## config.mk

```make
export PLATFORM = asap7
export DESIGN_NAME = cdc_msg_arbiter_flat
export DESIGN_NICKNAME = d
export VERILOG_FILES = /design/src/rtl/cdc_msg_arbiter_if.sv /design/src/rtl/cdc_msg_arbiter.sv /design/src/flat_wrapper.sv
export SDC_FILE = /design/constraint.sdc
export NUM_CORES = 1
export LEC_CHECK = 0
export ABC_AREA = 1
export BUFFER_PORTS_ARGS = -buffer_cell BUFx3_ASAP7_75t_R
export CAP_MARGIN = 20
export CORE_ASPECT_RATIO = 0.8
export CORE_UTILIZATION = 45
export CORNER = WC
export CTS_CLUSTER_DIAMETER = 40
export CTS_CLUSTER_SIZE = 20
export DETAILED_ROUTE_END_ITERATION = 7
export PLACE_DENSITY_LB_ADDON = 0.15
export SLEW_MARGIN = 15
export SYNTH_ARGS = -nofsm -noshare
export SYNTH_HDL_FRONTEND = slang
export SYNTH_SLANG_ARGS = --single-unit
```

## constraint.sdc

```tcl
# times in ps, capacitances in fF
create_clock -name src_clk -period 630 [get_ports src_clk]
set_clock_uncertainty 10 [all_clocks]
set_input_delay 63 -clock src_clk [delete_from_list [all_inputs] [get_ports src_clk]]
set_output_delay 63 -clock src_clk [all_outputs]
set_load 3 [all_outputs]
```

## src/rtl/cdc_msg_arbiter_if.sv

```systemverilog
// Requester-side and channel-side signals of the CDC message arbiter.
// The slave modport is the arbiter; the master modport is requesters plus the bus.
interface cdc_msg_arbiter_if #(
    parameter int unsigned N   = 4,
    parameter int unsigned DW  = 6,
    parameter int unsigned IDW = 2
);
    logic [N-1:0]      req_valid;
    logic [N*DW-1:0]   req_data;
    logic [N-1:0]      req_ready;
    logic [N-1:0]      done;
    logic              cdc_send;
    logic [IDW+DW-1:0] cdc_data;
    logic              cdc_busy;
    logic [IDW-1:0]    active_id;
    logic              err_timeout;
    logic              err_clr;
    logic [15:0]       msg_count;

    modport slave (
        input  req_valid, req_data, cdc_busy, err_clr,
        output req_ready, done, cdc_send, cdc_data, active_id, err_timeout, msg_count
    );

    modport master (
        output req_valid, req_data, cdc_busy, err_clr,
        input  req_ready, done, cdc_send, cdc_data, active_id, err_timeout, msg_count
    );
endinterface

```

## src/rtl/cdc_msg_arbiter.sv

```systemverilog
// Round-robin sharing of one req/ack CDC channel between N requesters with 1-deep slots.
// Tags each message with its requester ID and waits out the full busy round trip.
module cdc_msg_arbiter #(
    parameter int unsigned N       = 4,
    parameter int unsigned DW      = 6,
    parameter int unsigned IDW     = 2,
    parameter int unsigned TIMEOUT = 255
) (
    input  logic               src_clk,
    input  logic               src_rst,
    cdc_msg_arbiter_if.slave   bus
);
    localparam int unsigned W        = IDW + DW;
    localparam logic [15:0] TMO_LAST = 16'(TIMEOUT);
    localparam logic [15:0] TMO_SET  = 16'(TIMEOUT - 1);

    typedef enum logic [1:0] {
        IDLE,
        ARMED,
        BUSY
    } state_t;

    state_t          state;
    logic [N-1:0]    slot_full;
    logic [DW-1:0]   slot_data [N];
    logic [IDW-1:0]  rr;
    logic [IDW-1:0]  active_id_r;
    logic [N-1:0]    done_r;
    logic            send_r;
    logic [W-1:0]    data_r;
    logic            err_r;
    logic [15:0]     msg_count_r;
    logic [15:0]     tmo_cnt;

    logic [N-1:0]    accept;
    logic            grant_any;
    logic [IDW-1:0]  grant_id;
    logic [IDW-1:0]  cand;

    assign accept = bus.req_valid & ~slot_full;

    // First full slot after the last grant, wrapping modulo N
    always_comb begin
        grant_any = 1'b0;
        grant_id  = '0;
        cand      = '0;
        for (int unsigned k = 1; k <= N; k++) begin
            cand = IDW'((32'(rr) + k) % N);
            if (!grant_any && slot_full[cand]) begin
                grant_any = 1'b1;
                grant_id  = cand;
            end
        end
    end

    always_ff @(posedge src_clk) begin
        if (src_rst) begin
            state       <= IDLE;
            slot_full   <= '0;
            for (int i = 0; i < int'(N); i++) slot_data[i] <= '0;
            rr          <= IDW'(N - 1);
            active_id_r <= '0;
            done_r      <= '0;
            send_r      <= 1'b0;
            data_r      <= '0;
            err_r       <= 1'b0;
            msg_count_r <= '0;
            tmo_cnt     <= '0;
        end else begin
            done_r <= '0;
            send_r <= 1'b0;

            for (int i = 0; i < int'(N); i++) begin
                if (accept[i]) begin
                    slot_full[i] <= 1'b1;
                    slot_data[i] <= bus.req_data[i*DW +: DW];
                end
            end

            if (bus.err_clr) err_r <= 1'b0;

            // Round-trip watchdog; only flags, the transfer itself is never dropped
            if (state != IDLE) begin
                if (tmo_cnt != TMO_LAST) tmo_cnt <= tmo_cnt + 16'd1;
                if (tmo_cnt == TMO_SET) err_r <= 1'b1;
            end

            case (state)
                IDLE: begin
                    if (grant_any && !bus.cdc_busy) begin
                        send_r              <= 1'b1;
                        data_r              <= {grant_id, slot_data[grant_id]};
                        active_id_r         <= grant_id;
                        rr                  <= grant_id;
                        slot_full[grant_id] <= 1'b0;
                        tmo_cnt             <= '0;
                        state               <= ARMED;
                    end
                end
                ARMED: begin
                    if (bus.cdc_busy) state <= BUSY;
                end
                BUSY: begin
                    if (!bus.cdc_busy) begin
                        done_r[active_id_r] <= 1'b1;
                        msg_count_r         <= msg_count_r + 16'd1;
                        state               <= IDLE;
                    end
                end
                default: state <= IDLE;
            endcase
        end
    end

    assign bus.req_ready   = ~slot_full;
    assign bus.done        = done_r;
    assign bus.cdc_send    = send_r;
    assign bus.cdc_data    = data_r;
    assign bus.active_id   = active_id_r;
    assign bus.err_timeout = err_r;
    assign bus.msg_count   = msg_count_r;
endmodule

```

## src/flat_wrapper.sv

```systemverilog
// flat-port wrapper written by rule: the top's interface ports become plain ports
module cdc_msg_arbiter_flat 
#(
    parameter int unsigned N       = 4,
    parameter int unsigned DW      = 6,
    parameter int unsigned IDW     = 2,
    parameter int unsigned TIMEOUT = 255
)
  (src_clk, src_rst, bus_req_valid, bus_req_data, bus_cdc_busy, bus_err_clr, bus_req_ready, bus_done, bus_cdc_send, bus_cdc_data, bus_active_id, bus_err_timeout, bus_msg_count);
  cdc_msg_arbiter_if #(.N(N), .DW(DW), .IDW(IDW)) bus_i ();
  input  logic src_clk;
  input  logic src_rst;
  input wire logic [$bits(bus_i.req_valid)-1:0] bus_req_valid;
  input wire logic [$bits(bus_i.req_data)-1:0] bus_req_data;
  input wire logic [$bits(bus_i.cdc_busy)-1:0] bus_cdc_busy;
  input wire logic [$bits(bus_i.err_clr)-1:0] bus_err_clr;
  output wire logic [$bits(bus_i.req_ready)-1:0] bus_req_ready;
  output wire logic [$bits(bus_i.done)-1:0] bus_done;
  output wire logic [$bits(bus_i.cdc_send)-1:0] bus_cdc_send;
  output wire logic [$bits(bus_i.cdc_data)-1:0] bus_cdc_data;
  output wire logic [$bits(bus_i.active_id)-1:0] bus_active_id;
  output wire logic [$bits(bus_i.err_timeout)-1:0] bus_err_timeout;
  output wire logic [$bits(bus_i.msg_count)-1:0] bus_msg_count;
  assign bus_i.req_valid = bus_req_valid;
  assign bus_i.req_data = bus_req_data;
  assign bus_i.cdc_busy = bus_cdc_busy;
  assign bus_i.err_clr = bus_err_clr;
  assign bus_req_ready = bus_i.req_ready;
  assign bus_done = bus_i.done;
  assign bus_cdc_send = bus_i.cdc_send;
  assign bus_cdc_data = bus_i.cdc_data;
  assign bus_active_id = bus_i.active_id;
  assign bus_err_timeout = bus_i.err_timeout;
  assign bus_msg_count = bus_i.msg_count;
  cdc_msg_arbiter #(.N(N), .DW(DW), .IDW(IDW), .TIMEOUT(TIMEOUT)) u_core (.src_clk(src_clk), .src_rst(src_rst), .bus(bus_i));
endmodule
```

## asap7_excerpts/config.mk

```make
# Excerpt of asap7/config.mk
# A value set with ?= is a default, which the design's own settings replace.
export DONT_USE_CELLS          = *x1p*_ASAP7* *xp*_ASAP7*
export DONT_USE_CELLS          += SDF* ICG*
export PLACE_DENSITY ?= 0.60
export MIN_ROUTING_LAYER       ?= M2
export MIN_CLK_ROUTING_LAYER   ?= M4
export MAX_ROUTING_LAYER       ?= M7
```

## asap7_excerpts/tech.lef

```lef
# Excerpt of asap7/lef/asap7_tech_1x_201209.lef
LAYER M2
  TYPE ROUTING ;
  DIRECTION HORIZONTAL ;
  WIDTH 0.018 ;
  PITCH 0.045 0.036 ;
END M2
LAYER M3
  TYPE ROUTING ;
  DIRECTION VERTICAL ;
  PITCH 0.036 ;
  WIDTH 0.018 ;
END M3
LAYER M4
  TYPE ROUTING ;
  DIRECTION HORIZONTAL ;
  PITCH 0.048 ;
  WIDTH 0.024 ;
END M4
LAYER M5
  TYPE ROUTING ;
  DIRECTION VERTICAL ;
  PITCH 0.048 ;
  WIDTH 0.024 ;
END M5
LAYER M6
  TYPE ROUTING ;
  DIRECTION HORIZONTAL ;
  PITCH 0.064 ;
  WIDTH 0.032 ;
END M6
LAYER M7
  TYPE ROUTING ;
  DIRECTION VERTICAL ;
  PITCH 0.064 ;
  WIDTH 0.032 ;
  TYPE ROUTING ;
  DIRECTION VERTICAL ;
END M7
# Excerpt of asap7/lef/asap7sc7p5t_28_R_1x_220121a.lef
SITE asap7sc7p5t
  CLASS CORE ;
  SIZE 0.054 BY 0.270 ;
END asap7sc7p5t
```

## asap7_excerpts/setRC.tcl

```tcl
# Excerpt of asap7/setRC.tcl
# Resistance in kohm and capacitance in fF, per um of wire. Final timing uses extracted values instead.
set_layer_rc -layer M2 -resistance 4.62311E-02 -capacitance 1.84542E-01
set_layer_rc -layer M3 -resistance 3.63251E-02 -capacitance 1.53955E-01
set_layer_rc -layer M4 -resistance 2.03083E-02 -capacitance 1.89434E-01
set_layer_rc -layer M5 -resistance 1.93005E-02 -capacitance 1.71593E-01
set_layer_rc -layer M6 -resistance 1.18619E-02 -capacitance 1.76146E-01
set_layer_rc -layer M7 -resistance 1.25311E-02 -capacitance 1.47030E-01
set_wire_rc -signal -resistance 3.23151E-02 -capacitance 1.73323E-01
set_wire_rc -clock -resistance 5.13971E-02 -capacitance 1.44549E-01
```

## asap7_excerpts/cells.lib

```liberty
/* An excerpt, not the whole library; the values are those that the flow read. It holds, for a
   selection of cell families, the type with the most instances after synthesis (run 1). Some cells
   of the worst setup path after synthesis (run 1) are included. Delay tables are given for some
   arcs of that path, cut to the rows and columns near its slews and loads. All files have the units
   and conditions of the first. Everything else is left out. */
/* asap7/lib/NLDM/asap7sc7p5t_AO_RVT_SS_nldm_211120.lib.gz */
library (asap7sc7p5t_AO_RVT_SS_nldm_211120) {
  delay_model : table_lookup;
  capacitive_load_unit (1,ff);
  leakage_power_unit : "1pW";
  time_unit : "1ps";
  voltage_unit : "1V";
  nom_temperature : 100;
  nom_voltage : 0.63;
  operating_conditions (PVT_0P63V_100C) {
    process : 1;
    temperature : 100;
    voltage : 0.63;
  }
  lu_table_template (delay_template_7x7_x1) {
    variable_1 : input_net_transition;
    variable_2 : total_output_net_capacitance;
  }
  cell (AOI21x1_ASAP7_75t_R) {
    area : 0.11664;
    pin (Y) {
      direction : output;
      function : "(!A1 * !B) + (!A2 * !B)";
      max_capacitance : 23.04;
      timing () {
        related_pin : "A1";
        timing_sense : negative_unate;
        timing_type : combinational;
        cell_fall (delay_template_7x7_x1) {
          index_1 ("20, 40, 80, 160");
          index_2 ("0.72, 1.44, 2.88, 5.76");
          values ( \
            "15.9777, 19.2885, 25.5205, 38.274", \
            "21.0085, 25.3524, 32.6028, 45.2972", \
            "27.6946, 33.7085, 43.4918, 59.0219", \
            "36.8277, 44.8589, 58.2014, 79.2388" \
          );
        }
      }
    }
    pin (A1) {
      direction : input;
      capacitance : 1.02945;
    }
    pin (A2) {
      direction : input;
      capacitance : 0.885352;
    }
    pin (B) {
      direction : input;
      capacitance : 1.06635;
    }
  }
}
/* asap7/lib/NLDM/asap7sc7p5t_INVBUF_RVT_SS_nldm_220122.lib.gz */
library (asap7sc7p5t_INVBUF_RVT_SS_nldm_211120) {
  lu_table_template (delay_template_7x7_x1) {
    variable_1 : input_net_transition;
    variable_2 : total_output_net_capacitance;
  }
  cell (BUFx3_ASAP7_75t_R) {
    area : 0.08748;
    pin (Y) {
      direction : output;
      function : "A";
      max_capacitance : 92.16;
      timing () {
        related_pin : "A";
        timing_sense : positive_unate;
        timing_type : combinational;
        cell_fall (delay_template_7x7_x1) {
          index_1 ("40, 80");
          index_2 ("5.76, 11.52");
          values ( \
            "46.0787, 56.0753", \
            "57.2445, 67.4644" \
          );
        }
      }
    }
    pin (A) {
      direction : input;
      capacitance : 0.587707;
    }
  }
  cell (INVx1_ASAP7_75t_R) {
    area : 0.04374;
    leakage_power () {
      value : 707.158;
    }
    pin (Y) {
      direction : output;
      function : "!A";
      max_capacitance : 46.08;
      timing () {
        related_pin : "A";
        timing_sense : negative_unate;
        timing_type : combinational;
        cell_fall (delay_template_7x7_x1) {
          index_1 ("20, 40, 80");
          index_2 ("1.44, 2.88");
          values ( \
            "17.2632, 24.2587", \
            "23.5335, 31.9242", \
            "32.2549, 44.0278" \
          );
        }
      }
    }
    pin (A) {
      direction : input;
      capacitance : 0.578766;
    }
  }
}
/* asap7/lib/NLDM/asap7sc7p5t_OA_RVT_SS_nldm_211120.lib.gz */
library (asap7sc7p5t_OA_RVT_SS_nldm_211120) {
  lu_table_template (delay_template_7x7_x1) {
    variable_1 : input_net_transition;
    variable_2 : total_output_net_capacitance;
  }
  cell (OAI21x1_ASAP7_75t_R) {
    area : 0.11664;
    leakage_power () {
      value : 1909.21;
    }
    pin (Y) {
      direction : output;
      function : "(!A1 * !A2) + (!B)";
      max_capacitance : 46.08;
      timing () {
        related_pin : "A1";
        timing_sense : negative_unate;
        timing_type : combinational;
        cell_rise (delay_template_7x7_x1) {
          index_1 ("10, 20, 40");
          index_2 ("0.72, 1.44");
          values ( \
            "16.5229, 21.1769", \
            "19.5484, 24.2141", \
            "24.8917, 30.4295" \
          );
        }
      }
    }
    pin (A1) {
      direction : input;
      capacitance : 1.02824;
    }
    pin (A2) {
      direction : input;
      capacitance : 0.874367;
    }
    pin (B) {
      direction : input;
      capacitance : 1.16756;
    }
  }
}
/* asap7/lib/NLDM/asap7sc7p5t_SEQ_RVT_SS_nldm_220123.lib */
library (asap7sc7p5t_SEQ_RVT_SS_nldm_220123) {
  lu_table_template (delay_template_7x7) {
    variable_1 : input_net_transition;
    variable_2 : total_output_net_capacitance;
  }
  cell (DFFHQNx1_ASAP7_75t_R) {
    area : 0.2916;
    leakage_power () {
      value : 3148.24;
    }
    pin (QN) {
      direction : output;
      function : "IQN";
      max_capacitance : 46.08;
      timing () {
        related_pin : "CLK";
        timing_sense : non_unate;
        timing_type : rising_edge;
        cell_fall (delay_template_7x7) {
          index_1 ("5, 10, 20");
          index_2 ("5.76, 11.52");
          values ( \
            "109.369, 140.568", \
            "111.196, 142.39", \
            "114.813, 145.952" \
          );
        }
      }
    }
    pin (CLK) {
      direction : input;
      capacitance : 0.446638;
    }
    pin (D) {
      direction : input;
      capacitance : 0.524726;
    }
    ff (IQN,IQNN) {
      clocked_on : "CLK";
      next_state : "!D";
    }
  }
}
/* asap7/lib/NLDM/asap7sc7p5t_SIMPLE_RVT_SS_nldm_211120.lib.gz */
library (asap7sc7p5t_SIMPLE_RVT_SS_nldm_211120) {
  lu_table_template (delay_template_7x7_x1) {
    variable_1 : input_net_transition;
    variable_2 : total_output_net_capacitance;
  }
  cell (AND3x1_ASAP7_75t_R) {
    area : 0.08748;
    leakage_power () {
      value : 1507.8;
    }
    pin (Y) {
      direction : output;
      function : "(A * B * C)";
      max_capacitance : 46.08;
    }
    pin (A) {
      direction : input;
      capacitance : 0.548668;
    }
    pin (B) {
      direction : input;
      capacitance : 0.511133;
    }
    pin (C) {
      direction : input;
      capacitance : 0.510343;
    }
  }
  cell (NAND2x1_ASAP7_75t_R) {
    area : 0.08748;
    leakage_power () {
      value : 1019.9;
    }
    pin (Y) {
      direction : output;
      function : "(!A) + (!B)";
      max_capacitance : 46.08;
      timing () {
        related_pin : "A";
        timing_sense : negative_unate;
        timing_type : combinational;
        cell_rise (delay_template_7x7_x1) {
          index_1 ("80, 160");
          index_2 ("2.88, 5.76, 11.52");
          values ( \
            "56.3233, 75.6876, 112.783", \
            "76.6312, 102.907, 143.096" \
          );
        }
      }
    }
    pin (A) {
      direction : input;
      capacitance : 0.924899;
    }
    pin (B) {
      direction : input;
      capacitance : 0.924444;
    }
  }
  cell (NOR2x1_ASAP7_75t_R) {
    area : 0.08748;
    pin (Y) {
      direction : output;
      function : "(!A * !B)";
      max_capacitance : 46.08;
      timing () {
        related_pin : "B";
        timing_sense : negative_unate;
        timing_type : combinational;
        cell_fall (delay_template_7x7_x1) {
          index_1 ("10, 20, 40, 80");
          index_2 ("0.72, 1.44");
          values ( \
            "11.8605, 15.5936", \
            "15.4593, 19.281", \
            "20.5977, 25.8017", \
            "27.8939, 35.2207" \
          );
        }
      }
    }
    pin (A) {
      direction : input;
      capacitance : 0.940205;
    }
    pin (B) {
      direction : input;
      capacitance : 0.955654;
    }
  }
}
```

# Use of the excerpt's cells after synthesis (run 1)
[synth_cell_usage] lib_cell="INVx1" count=84 total_area_um2=3.674
[synth_cell_usage] lib_cell="DFFHQNx1" count=78 total_area_um2=22.745
[synth_cell_usage] lib_cell="NAND2x1" count=44 total_area_um2=3.849
[synth_cell_usage] lib_cell="OAI21x1" count=33 total_area_um2=3.849
[synth_cell_usage] lib_cell="AND3x1" count=33 total_area_um2=2.887
[synth_cell_usage] lib_cell="NOR2x1" count=23 total_area_um2=2.012
[synth_cell_usage] lib_cell="AOI21x1" count=22 total_area_um2=2.566
[synth_cell_usage] lib_cell="BUFx3" count=4 total_area_um2=0.350
[synth_cell_usage] lib_cell="other types (23)" count=130 total_area_um2=14.624
[synth_cell_usage] lib_cell="total" count=451 total_area_um2=56.556

# Slew, load and delay along the worst setup path after synthesis (run 1)
# No wires, ideal clock.
[synth_path_start] path_kind="flip-flop to flip-flop" launch_clock_arrival_ps=0.0
[synth_path_arcs] lib_cell="DFFHQNx1" arc="CLK -> QN" edge_in_out="rise -> fall" input_transition_ps=0.0 output_load_fF=8.05 cell_delay_ps=119.9
[synth_path_arcs] lib_cell="NAND2x1" arc="A -> Y" edge_in_out="fall -> rise" input_transition_ps=102.4 output_load_fF=3.93 cell_delay_ps=69.8
[synth_path_arcs] lib_cell="AOI21x1" arc="A1 -> Y" edge_in_out="rise -> fall" input_transition_ps=84.6 output_load_fF=2.80 cell_delay_ps=43.8
[synth_path_arcs] lib_cell="NOR2x2" arc="B -> Y" edge_in_out="fall -> rise" input_transition_ps=50.0 output_load_fF=2.60 cell_delay_ps=27.5
[synth_path_arcs] lib_cell="INVx1" arc="A -> Y" edge_in_out="rise -> fall" input_transition_ps=35.2 output_load_fF=1.91 cell_delay_ps=24.7
[synth_path_arcs] lib_cell="OAI21x1" arc="A1 -> Y" edge_in_out="fall -> rise" input_transition_ps=27.0 output_load_fF=1.02 cell_delay_ps=23.5
[synth_path_arcs] lib_cell="AOI21x1" arc="A1 -> Y" edge_in_out="rise -> fall" input_transition_ps=29.8 output_load_fF=5.08 cell_delay_ps=38.7
[synth_path_arcs] lib_cell="BUFx3" arc="A -> Y" edge_in_out="fall -> fall" input_transition_ps=56.0 output_load_fF=8.72 cell_delay_ps=55.7
[synth_path_arcs] lib_cell="OAI21x1" arc="A2 -> Y" edge_in_out="fall -> rise" input_transition_ps=36.8 output_load_fF=0.96 cell_delay_ps=24.0
[synth_path_arcs] lib_cell="NOR2x1" arc="B -> Y" edge_in_out="rise -> fall" input_transition_ps=32.7 output_load_fF=1.02 cell_delay_ps=20.7
[synth_path_arcs] lib_cell="OAI21x1" arc="A1 -> Y" edge_in_out="fall -> rise" input_transition_ps=19.6 output_load_fF=0.52 cell_delay_ps=18.2
[synth_path_end] t_arrival_ps=466.6 required_ps=590.0 slack_ps=123.5

==> impl_metrics.ini, run 1 <==
[status]
status = finished clean

[synthesis]
synth.area.top_cells = DFFHQNx1, NAND2x1, OAI21x1
synth_compound_area_frac = 0.2276
syn_inst = 451
seq_area_frac_synth = 0.4022
synthSimpleGateAreaFrac = 0.2681
synth_top_cell_by_area = DFFHQNx1
synth-xor-area-share = 0.003094
syn_area_um2 = 56.56
synth_commonest_cells = INVx1, DFFHQNx1, NAND2x1, AND3x1, OAI21x1
mappedNetlistNets = 483
synth.most_common_cell = INVx1
yosysWarnings = 1
ys_types = 31
synth_top_area_share = 0.4022
synth_comb_area_leader = simple AND/OR/NAND/NOR gates
syn_area_per_cell_um2 = 0.1254
synth_fa_ha_area_frac = 0
synthArstFlopShare = 0
synth_seq_cells = 78
synthFlopType = DFFHQNx1

[worst_setup_path]
critical-path-slowest-cell = DFFHQNx1
path_cells = INVx6 > NAND2x2 > NAND2x2 > NOR2x2 > INVx2 > NAND2x1 > OAI21x1 > AOI21x1 > BUFx3 > AND2x2 > NOR2x1 > OAI21x1
crit_family = simple AND/OR/NAND/NOR gates
worstPathArrival_ps = 628
critPathMaxFanout = 26
slowest_delay_ps = 145
critPathLaunchType = flip-flop
reg2reg_slack_ps = 62
crit_path_end_kind = flip-flop
worst-path-buf-inv = 3
required_ps = 690
crit_type = reg2reg

[power_and_ir_drop]
power_density_nw_per_um2 = 6859
p_clk_frac = 0.185
ir_drop_v = 0.003280
p_switching_mw = 0.1944
p_leak_nw = 830.8
combPwrFrac = 0.479
internal_power_mw = 0.2661
power_frac_seq = 0.336
swShare = 0.4214

[die]
initial_core_util = 0.4665
die_area_um2 = 174.8
dieHeight_um = 12.03
die_x_um = 14.53
num_io_pins = 68
core_area_um2 = 121.2
rows = 36

[timing]
hold_viol = 0
slew_headroom = 0.5278
fin_crit_sh = 0.9020
setup_viol = 0
finalCriticalPeriod_ps = 568.3
worst_pin_slew_ps = 151.1
slew_viol_final = 0
max_freq_ghz = 1.760
rsz0062_at_grt = no
tns_ps = 0

[route]
wirelength_um = 1044
drt-pass1-iter-count = 2
ant_nets = 0
drc_errors = 0
post_drt_wl_per_cell_um = 1.684
drt-initial-drc-count = 65
vias = 3835
viasPerCell = 6.185

[cts]
ctsResizeCount = 0
cts.sinks = 78
numCtsBuffers = 9
ctsRootBufferMaster = BUFx4
clkLatencyLatePin_ps = 93
clockBufferDepth = 2
htreeDepth = 3
clk_pin_slew_worst_paths_ps = 38
cts_tree = done

[global_routing]
track_usage = 0.07609
overflow = 0
grt_max_degree = 27
grt_pass1_vias = 3713
grt_pass1_wl_um = 1730

[cells_and_area]
final_layout_size_suffix_gt1_frac = 0.3066
finalNetCount = 576
fin_cells = 620
fin_util = 0.5547
antenna_cells = 0
syn_to_final_growth_pct = 18.92

[placement]
post-dp-hpwl_um = 806.6
port_buffers = 67
place_inst = 578
gp_congestion = 0.5441

[hold_path]
min_path_type = in2reg

[run]
cap_violations = 0
[sequential cells by signal (all words and copies together) (netlist names)]
register                count
u_core.state                2
u_core.bus.done             4
u_core.slot_full            4
u_core.rr                   2
u_core.tmo_cnt             16
u_core.bus.cdc_data         8
u_core.slot_data           24
u_core.bus.err_timeout      1
u_core.bus.cdc_send         1
u_core.bus.msg_count       16
[worst paths after layout]
check | from | endpoint | depth (start not counted)
setup / recovery | u_core.rr[0] | u_core.bus.cdc_data[2] | 12
setup reg to reg | u_core.rr[0] | u_core.bus.cdc_data[2] | 12
hold reg to reg | u_core.bus.msg_count[10] | u_core.bus.msg_count[10] | 1
hold / removal | bus_cdc_busy | u_core.state[0] | 3
[layout make-up]
| class | instances | area (um^2) |
|---|---|---|
| Clock inverter | 1 | 0.07290 |
| Sequential cell | 78 | 22.74 |
| Tap cell | 72 | 2.100 |
| Timing Repair Buffer | 99 | 8.209 |
| Fill cell | 625 | 53.99 |
| Multi-Input combinational cell | 268 | 28.21 |
| Clock buffer | 14 | 1.954 |
| Inverter | 88 | 3.966 |
[power by group through the flow]
stage / clock network [mW] / logic (mW) / registers [mW]
2_1_floorplan: 0 / 0.194 / 0.157
3_3_place_gp: 0 / 0.218 / 0.160
3_5_place_dp: 0 / 0.220 / 0.160
4_1_cts: 0.0868 / 0.223 / 0.155
5_1_grt: 0.0900 / 0.233 / 0.156
6_report: 0.0855 / 0.221 / 0.155
[worst register-to-register path: cells and delay by family (launching register included)]
| kind | cells | stage delay [ps] |
|---|---|---|
| DFF | 1 | 145 |
| buffers and inverters | 3 | 142 |
| and+or+nand+nor | 6 | 192 |
| AOI/OAI and AO/OA | 3 | 57 |
[kinds of logic (layout without fill, tap and decap cells)]
kind of cell,count (synthesis),count (layout)
simple gates,158,158
compound gates,109,109
buf+inv,105,202
flops,78,78
xor+xnor,1,1
[repair_timing]
| action | 4_1_cts | 5_1_grt |
|---|---|---|
| hold buffers | 27 | 0 |
| hold endpoints to repair | 27 | 0 |
| setup buffers | 0 | 0 |
[per-layer routing]
metal  wire length [um]  part of all wire  global-route usage  vias to the layer above
M7                    0                 0                   0                        -
M6                    0                 0                   0                        0
M5                   32             0.031             0.02059                        0
M4                   77             0.074             0.03175                       37
M3                  491              0.47              0.1448                      139
M2                  442              0.42              0.1750                     2017
M1                    -                 -                   -                     1642
[cells in the final DEF (no fill, tap or decap), types with 3 or more instances in the layout]
master     n
NOR2x1    23
BUFx2     32
INVx1     84
BUFx4      9
OA211x2    3
OR2x2      3
OA21x2    10
NOR2x2     6
NOR3x1     3
INVx2      3
AO21x1    11
BUFx3     68
AND4x1     4
NAND2x1   44
OR3x1     10
AND2x2    18
NAND2x2    9
AO22x1    25
OAI21x1   33
AND3x1    33
DFFHQNx1  78
AOI21x1   22
AOI22x1    3
[stage by stage]
stage                     hold slack [ps]  power, mW  area, um^2  setup slack (ps)
after CTS                          0.6655     0.4645       67.26             61.85
after detailed placement            68.24     0.3797       63.26             69.26
final                               2.804     0.4613       67.26             61.74
after global routing               0.1742     0.4792       67.26             40.21
after global placement              67.91     0.3781       63.26             76.14
after floorplan                     64.45     0.3513       56.56             123.5
(Power assumes the default switching activity.)
==> run 2: changes to the inputs <==
--- a/config.mk
+++ b/config.mk
@@ -5,7 +5,7 @@
 export SDC_FILE = /design/constraint.sdc
 export NUM_CORES = 1
 export LEC_CHECK = 0
-export ABC_AREA = 1
+export ABC_AREA = 0
 export BUFFER_PORTS_ARGS = -buffer_cell BUFx3_ASAP7_75t_R
 export CAP_MARGIN = 20
 export CORE_ASPECT_RATIO = 0.8
==> impl_metrics.ini, run 2 <==
[status]
status = finished clean

[worst_setup_path]
startpoint = u_core.slot_full[1]
critPathLaunchType = flip-flop
worstSetupEndpoint = u_core.bus.cdc_data[0]
worstPathArrival_ps = 590
reg2reg_slack_ps = 118
r2r_end = u_core.bus.cdc_data[0]
crit_path_end_kind = flip-flop
critPathMaxFanout = 16
r2r_cells = 5
required_ps = 708
crit_type = reg2reg
regToRegStartpoint = u_core.slot_full[1]

[cells_and_area]
final_layout_size_suffix_gt1_frac = 0.4074
layout_common_cells = DFFHQNx1, BUFx3, INVx1
largest_register_ffs = 24
antenna_cells = 0
syn_to_final_growth_pct = 14.60
finalNetCount = 513
top_register = u_core.slot_data
layout_commonest_cell = DFFHQNx1
fin_util = 0.5269
fill_cells = 635

[route]
drc_errors = 0
drt-pass1-iter-count = 3
post_drt_wl_per_cell_um = 1.695
drt-initial-drc-count = 104
wirelength_um = 946
vias = 3681
viasPerCell = 6.597
ant_nets = 0

[timing]
setup_viol = 0
tns_ps = 0
worst_pin_slew_ps = 215.1
fin_crit_sh = 0.8125
hold_viol = 0
slew_viol_final = 0
finalCriticalPeriod_ps = 511.9
max_freq_ghz = 1.954
rsz0062_at_grt = no
worst_slack_ps = 118.1
slew_headroom = 0.3280

[synthesis]
synth.area.top_cells = DFFHQNx1, OA211x2, NAND2x1
syn_area_per_cell_um2 = 0.1295
synth_commonest_cells = DFFHQNx1, INVx1, NAND2x1, BUFx2, OA211x2
mappedNetlistNets = 457
synth_comb_area_leader = simple AND/OR/NAND/NOR gates
synth_seq_cells = 78
synthSimpleGateAreaFrac = 0.2215
syn_area_um2 = 55.03
syn_inst = 425
synth_fa_ha_area_frac = 0
synthFlopType = DFFHQNx1
synth_compound_area_frac = 0.2093
yosysWarnings = 1
synth-xor-area-share = 0.03259
seq_area_frac_synth = 0.4134
synthArstFlopShare = 0
synth_top_cell_by_area = DFFHQNx1
synth.most_common_cell = DFFHQNx1
synth_top_area_share = 0.4134
ys_types = 33

[hold_path]
hold_path_depth = 2
min_path_type = in2reg

[global_routing]
grt_pass1_wl_um = 1564
overflow = 0
track_usage = 0.07109
grt_max_degree = 48
grt_pass1_vias = 3510

[die]
num_io_pins = 68
rows = 36
die_x_um = 14.36
die_area_um2 = 170.8
core_area_um2 = 119.7
initial_core_util = 0.4598
dieHeight_um = 11.89

[placement]
place_ws_ps = 125.1
post-dp-hpwl_um = 693.1
port_buffers = 67
gp_congestion = 0.5268

[power_and_ir_drop]
p_leak_nw = 807.2
power_density_nw_per_um2 = 4117
finalPower_mw = 0.2596
ir_drop_v = 0.001146

[cts]
ctsRootBufferMaster = BUFx4
clk_pin_slew_worst_paths_ps = 34
clockBufferDepth = 2
cts_tree = done
numCtsBuffers = 9
htreeDepth = 3
cts.sinks = 78
clkLatencyLatePin_ps = 93

[run]
cap_violations = 0
[run 2: cell types whose count changed in the layout (fill, tap and decap cells not counted), moves of 7 or more]
cell,previous run,this run
AOI21x1,22,6
NOR2x1,23,6
OA21x2,10,3
AO22x1,25,0
NAND2x2,9,0
AND3x1,33,20
OR4x1,2,9
OA211x2,3,39
INVx1,84,60
AO221x1,0,10
OR3x1,10,17
OAI21x1,33,12
[run 2: how the worst min path moves through the flow]
stage,endpoint,startpoint
floorplan,u_core.state[1],bus_cdc_busy
global placement,u_core.bus.done[0],u_core.bus.cdc_data[7]
detailed placement,u_core.bus.done[0],u_core.bus.cdc_data[7]
CTS,u_core.slot_data[3][5],bus_req_data[23]
global route,u_core.slot_full[1],bus_req_valid[1]
finish,u_core.slot_full[1],bus_req_valid[1]
[run 2: cell families (layout without fill, tap and decap cells)]
logic type | after synthesis | in the layout
xor gates and xnor gates | 11 | 11
AOI/OAI and AO/OA | 89 | 89
and+or+nand+nor | 133 | 133
buffers and inverters | 114 | 175
DFF | 78 | 78
[run 2: worst max-delay path, cell delays in order, from the launching register on]
cell and delay (ps):
DFFHQNx1 119, INVx1 50, AO221x1 95, AOI21x1 103
OA211x2 82, AO221x1 48
[run 2: per-layer routing]
layer | global-route usage | vias up | wire, um
M7 | 0 | - | 0
M6 | 0 | 0 | 0
M5 | 0.02531 | 0 | 49
M4 | 0.03554 | 57 | 63
M3 | 0.1359 | 141 | 432
M2 | 0.1522 | 1965 | 401
M1 | - | 1518 | -
[run 2: metrics by stage]
| stage | hold WS, ps | instance area [um^2] | instances |
|---|---|---|---|
| 4_1_cts | 0.09624 | 61.38 | 535 |
| 2_1_floorplan | 55.86 | 55.02 | 425 |
| 5_1_grt | 1.274 | 63.06 | 558 |
| 6_report | 8.587 | 63.06 | 558 |
| 3_3_place_gp | 77.98 | 58.96 | 512 |
| 3_5_place_dp | 78.54 | 58.96 | 512 |
[run 2: power breakdown]
part	internal [mW]	switching [mW]
combinational	0.0239	0.0247
sequential	0.124	0.00580
clock	0.0418	0.0385
total	0.190	0.0690
[run 2: area by class of cell]
class | count | area (um^2) | share of cell area
multi-input cells | 233 | 25.50 | 0.4044
flip-flops and latches | 78 | 22.74 | 0.3607
clock inverters | 1 | 0.07290 | 0.001156
well taps | 72 | 2.100 | 0.03329
clock buffers | 15 | 1.837 | 0.02913
inverters | 61 | 2.683 | 0.04254
repair buffers | 98 | 8.121 | 0.1288
[run 2: what timing repair did]
action,4_1_cts,5_1_grt
setup buffers,0,0
hold endpoints to repair,8,23
resized for setup,0,0
hold buffers,7,23
==> run 3: changes to the inputs <==
==> constraint.sdc (replaced) <==
# times in ps, capacitances in fF
create_clock -name src_clk -period 480 [get_ports src_clk]
set_clock_uncertainty 10 [all_clocks]
set_input_delay 48 -clock src_clk [delete_from_list [all_inputs] [get_ports src_clk]]
set_output_delay 48 -clock src_clk [all_outputs]
set_load 3 [all_outputs]
==> impl_metrics.ini, run 3 (synthesis gave the netlist of run 2 again) <==
[route]
viasPerCell = 6.470
post_drt_wl_per_cell_um = 1.683
wirelength_um = 978
drc_errors = 0
vias = 3759
drt-initial-drc-count = 84
ant_nets = 0
drt-pass1-iter-count = 4

[cells_and_area]
largest_register_ffs = 24
layout_commonest_cell = DFFHQNx1
fill_cells = 628
antenna_cells = 0
finalNetCount = 536
final_layout_size_suffix_gt1_frac = 0.4342
top_register = u_core.slot_data
syn_to_final_growth_pct = 17.38
layout_common_cells = DFFHQNx1, BUFx3, INVx1

[cts]
cts.sinks = 78
ctsRootBufferMaster = BUFx4
clockBufferDepth = 2
htreeDepth = 3
clk_pin_slew_worst_paths_ps = 35
clkLatencyLatePin_ps = 92
cts_tree = done
numCtsBuffers = 9

[global_routing]
overflow = 0
track_usage = 0.07261
grt_max_degree = 48
grt_pass1_vias = 3635
grt_pass1_wl_um = 1623

[placement]
port_buffers = 67
post-dp-hpwl_um = 718.8
gp_congestion = 0.5392

[worst_setup_path]
required_ps = 541
slowest_delay_ps = 111
crit_path_end_kind = flip-flop
crit_type = reg2reg
critPathLaunchType = flip-flop
critPathMaxFanout = 8
path_cells = OR3x1 > OR5x1 > OR5x2 > NAND2x1 > AND3x2
worstPathArrival_ps = 513
critical-path-slowest-cell = OR5x1
reg2reg_slack_ps = 29

[timing]
setup_viol = 0
tns_ps = 0
finalCriticalPeriod_ps = 451.2
slew_headroom = 0.3130
hold_viol = 0
slew_viol_final = 0
worst_pin_slew_ps = 219.8
max_freq_ghz = 2.216
rsz0062_at_grt = no
fin_crit_sh = 0.9400

[die]
rows = 36
initial_core_util = 0.4598
num_io_pins = 68
die_area_um2 = 170.8
die_x_um = 14.36
dieHeight_um = 11.89
core_area_um2 = 119.7

[hold_path]
min_path_type = in2reg

[power_and_ir_drop]
finalPower_mw = 0.3335
ir_drop_v = 0.001508
p_leak_nw = 832.7
power_density_nw_per_um2 = 5164

[run]
cap_violations = 0

[status]
status = finished clean
## run 3: changes by cell type in the layout (fill, tap and decap cells not counted)
cell	change
BUFx2	+22
INVx3	+1
BUFx6f	+1
BUFx10	-2
BUFx4f	+1
## run 3: cell type report
type / count / area, um^2 / share of cell area
clock buffers: 14 / 1.545 / 0.02393
clock inverters: 2 / 0.1458 / 0.002257
inverters: 61 / 2.683 / 0.04153
multi-input cells: 233 / 25.50 / 0.3948
flip-flops and latches: 78 / 22.74 / 0.3521
well taps: 72 / 2.100 / 0.03251
repair buffers: 121 / 9.871 / 0.1528
## run 3: final timing paths
kind                                                end                     from  cells past startpoint
worst min register to register       u_core.bus.done[0]   u_core.bus.cdc_data[7]                      1
worst min-delay path                u_core.slot_full[2]         bus_req_valid[2]                      4
worst max register to register  u_core.bus.msg_count[8]  u_core.bus.msg_count[2]                      5
worst max-delay path            u_core.bus.msg_count[8]  u_core.bus.msg_count[2]                      5
## run 3: repair_timing
action	CTS	global route
setup buffers	0	0
hold buffers	33	0
gates resized for setup	0	0
endpoints found under the hold margin	34	0
## run 3: report_power, final
part	switching, mW	internal [mW]	leakage (nW)
registers	0.00660	0.163	208
logic	0.0343	0.0339	597
clock network	0.0501	0.0449	27.8
total	0.0910	0.242	833
## run 3: metrics by stage
stage | setup WS (ps) | std cells | util | cell area, um^2 | hold WS (ps)
after global placement | 38.99 | 532 | 0.5055 | 60.49 | 75.95
after floorplan | 1.696 | 425 | - | 55.02 | 40.86
final | 28.78 | 581 | 0.5397 | 64.59 | 6.889
after detailed placement | 36.24 | 532 | 0.5055 | 60.49 | 76.92
after global routing | 20.91 | 581 | 0.5397 | 64.59 | 4.572
after CTS | 32.74 | 581 | 0.5397 | 64.59 | 3.376
## run 3: routing by layer
layer	wire, um	part of all wire	track usage	vias to the layer above
M7	0	0	0	-
M6	0	0	0	0
M5	46	0.047	0.02380	0
M4	70	0.072	0.03050	51
M3	456	0.47	0.1416	163
M2	405	0.41	0.1595	1981
M1	-	-	-	1564
## run 3: worst max-delay path: cells and delay by family (launching register included)
| kind | cells | cell delay (ps) |
|---|---|---|
| DFF | 1 | 86 |
| and+or+nand+nor | 5 | 333 |
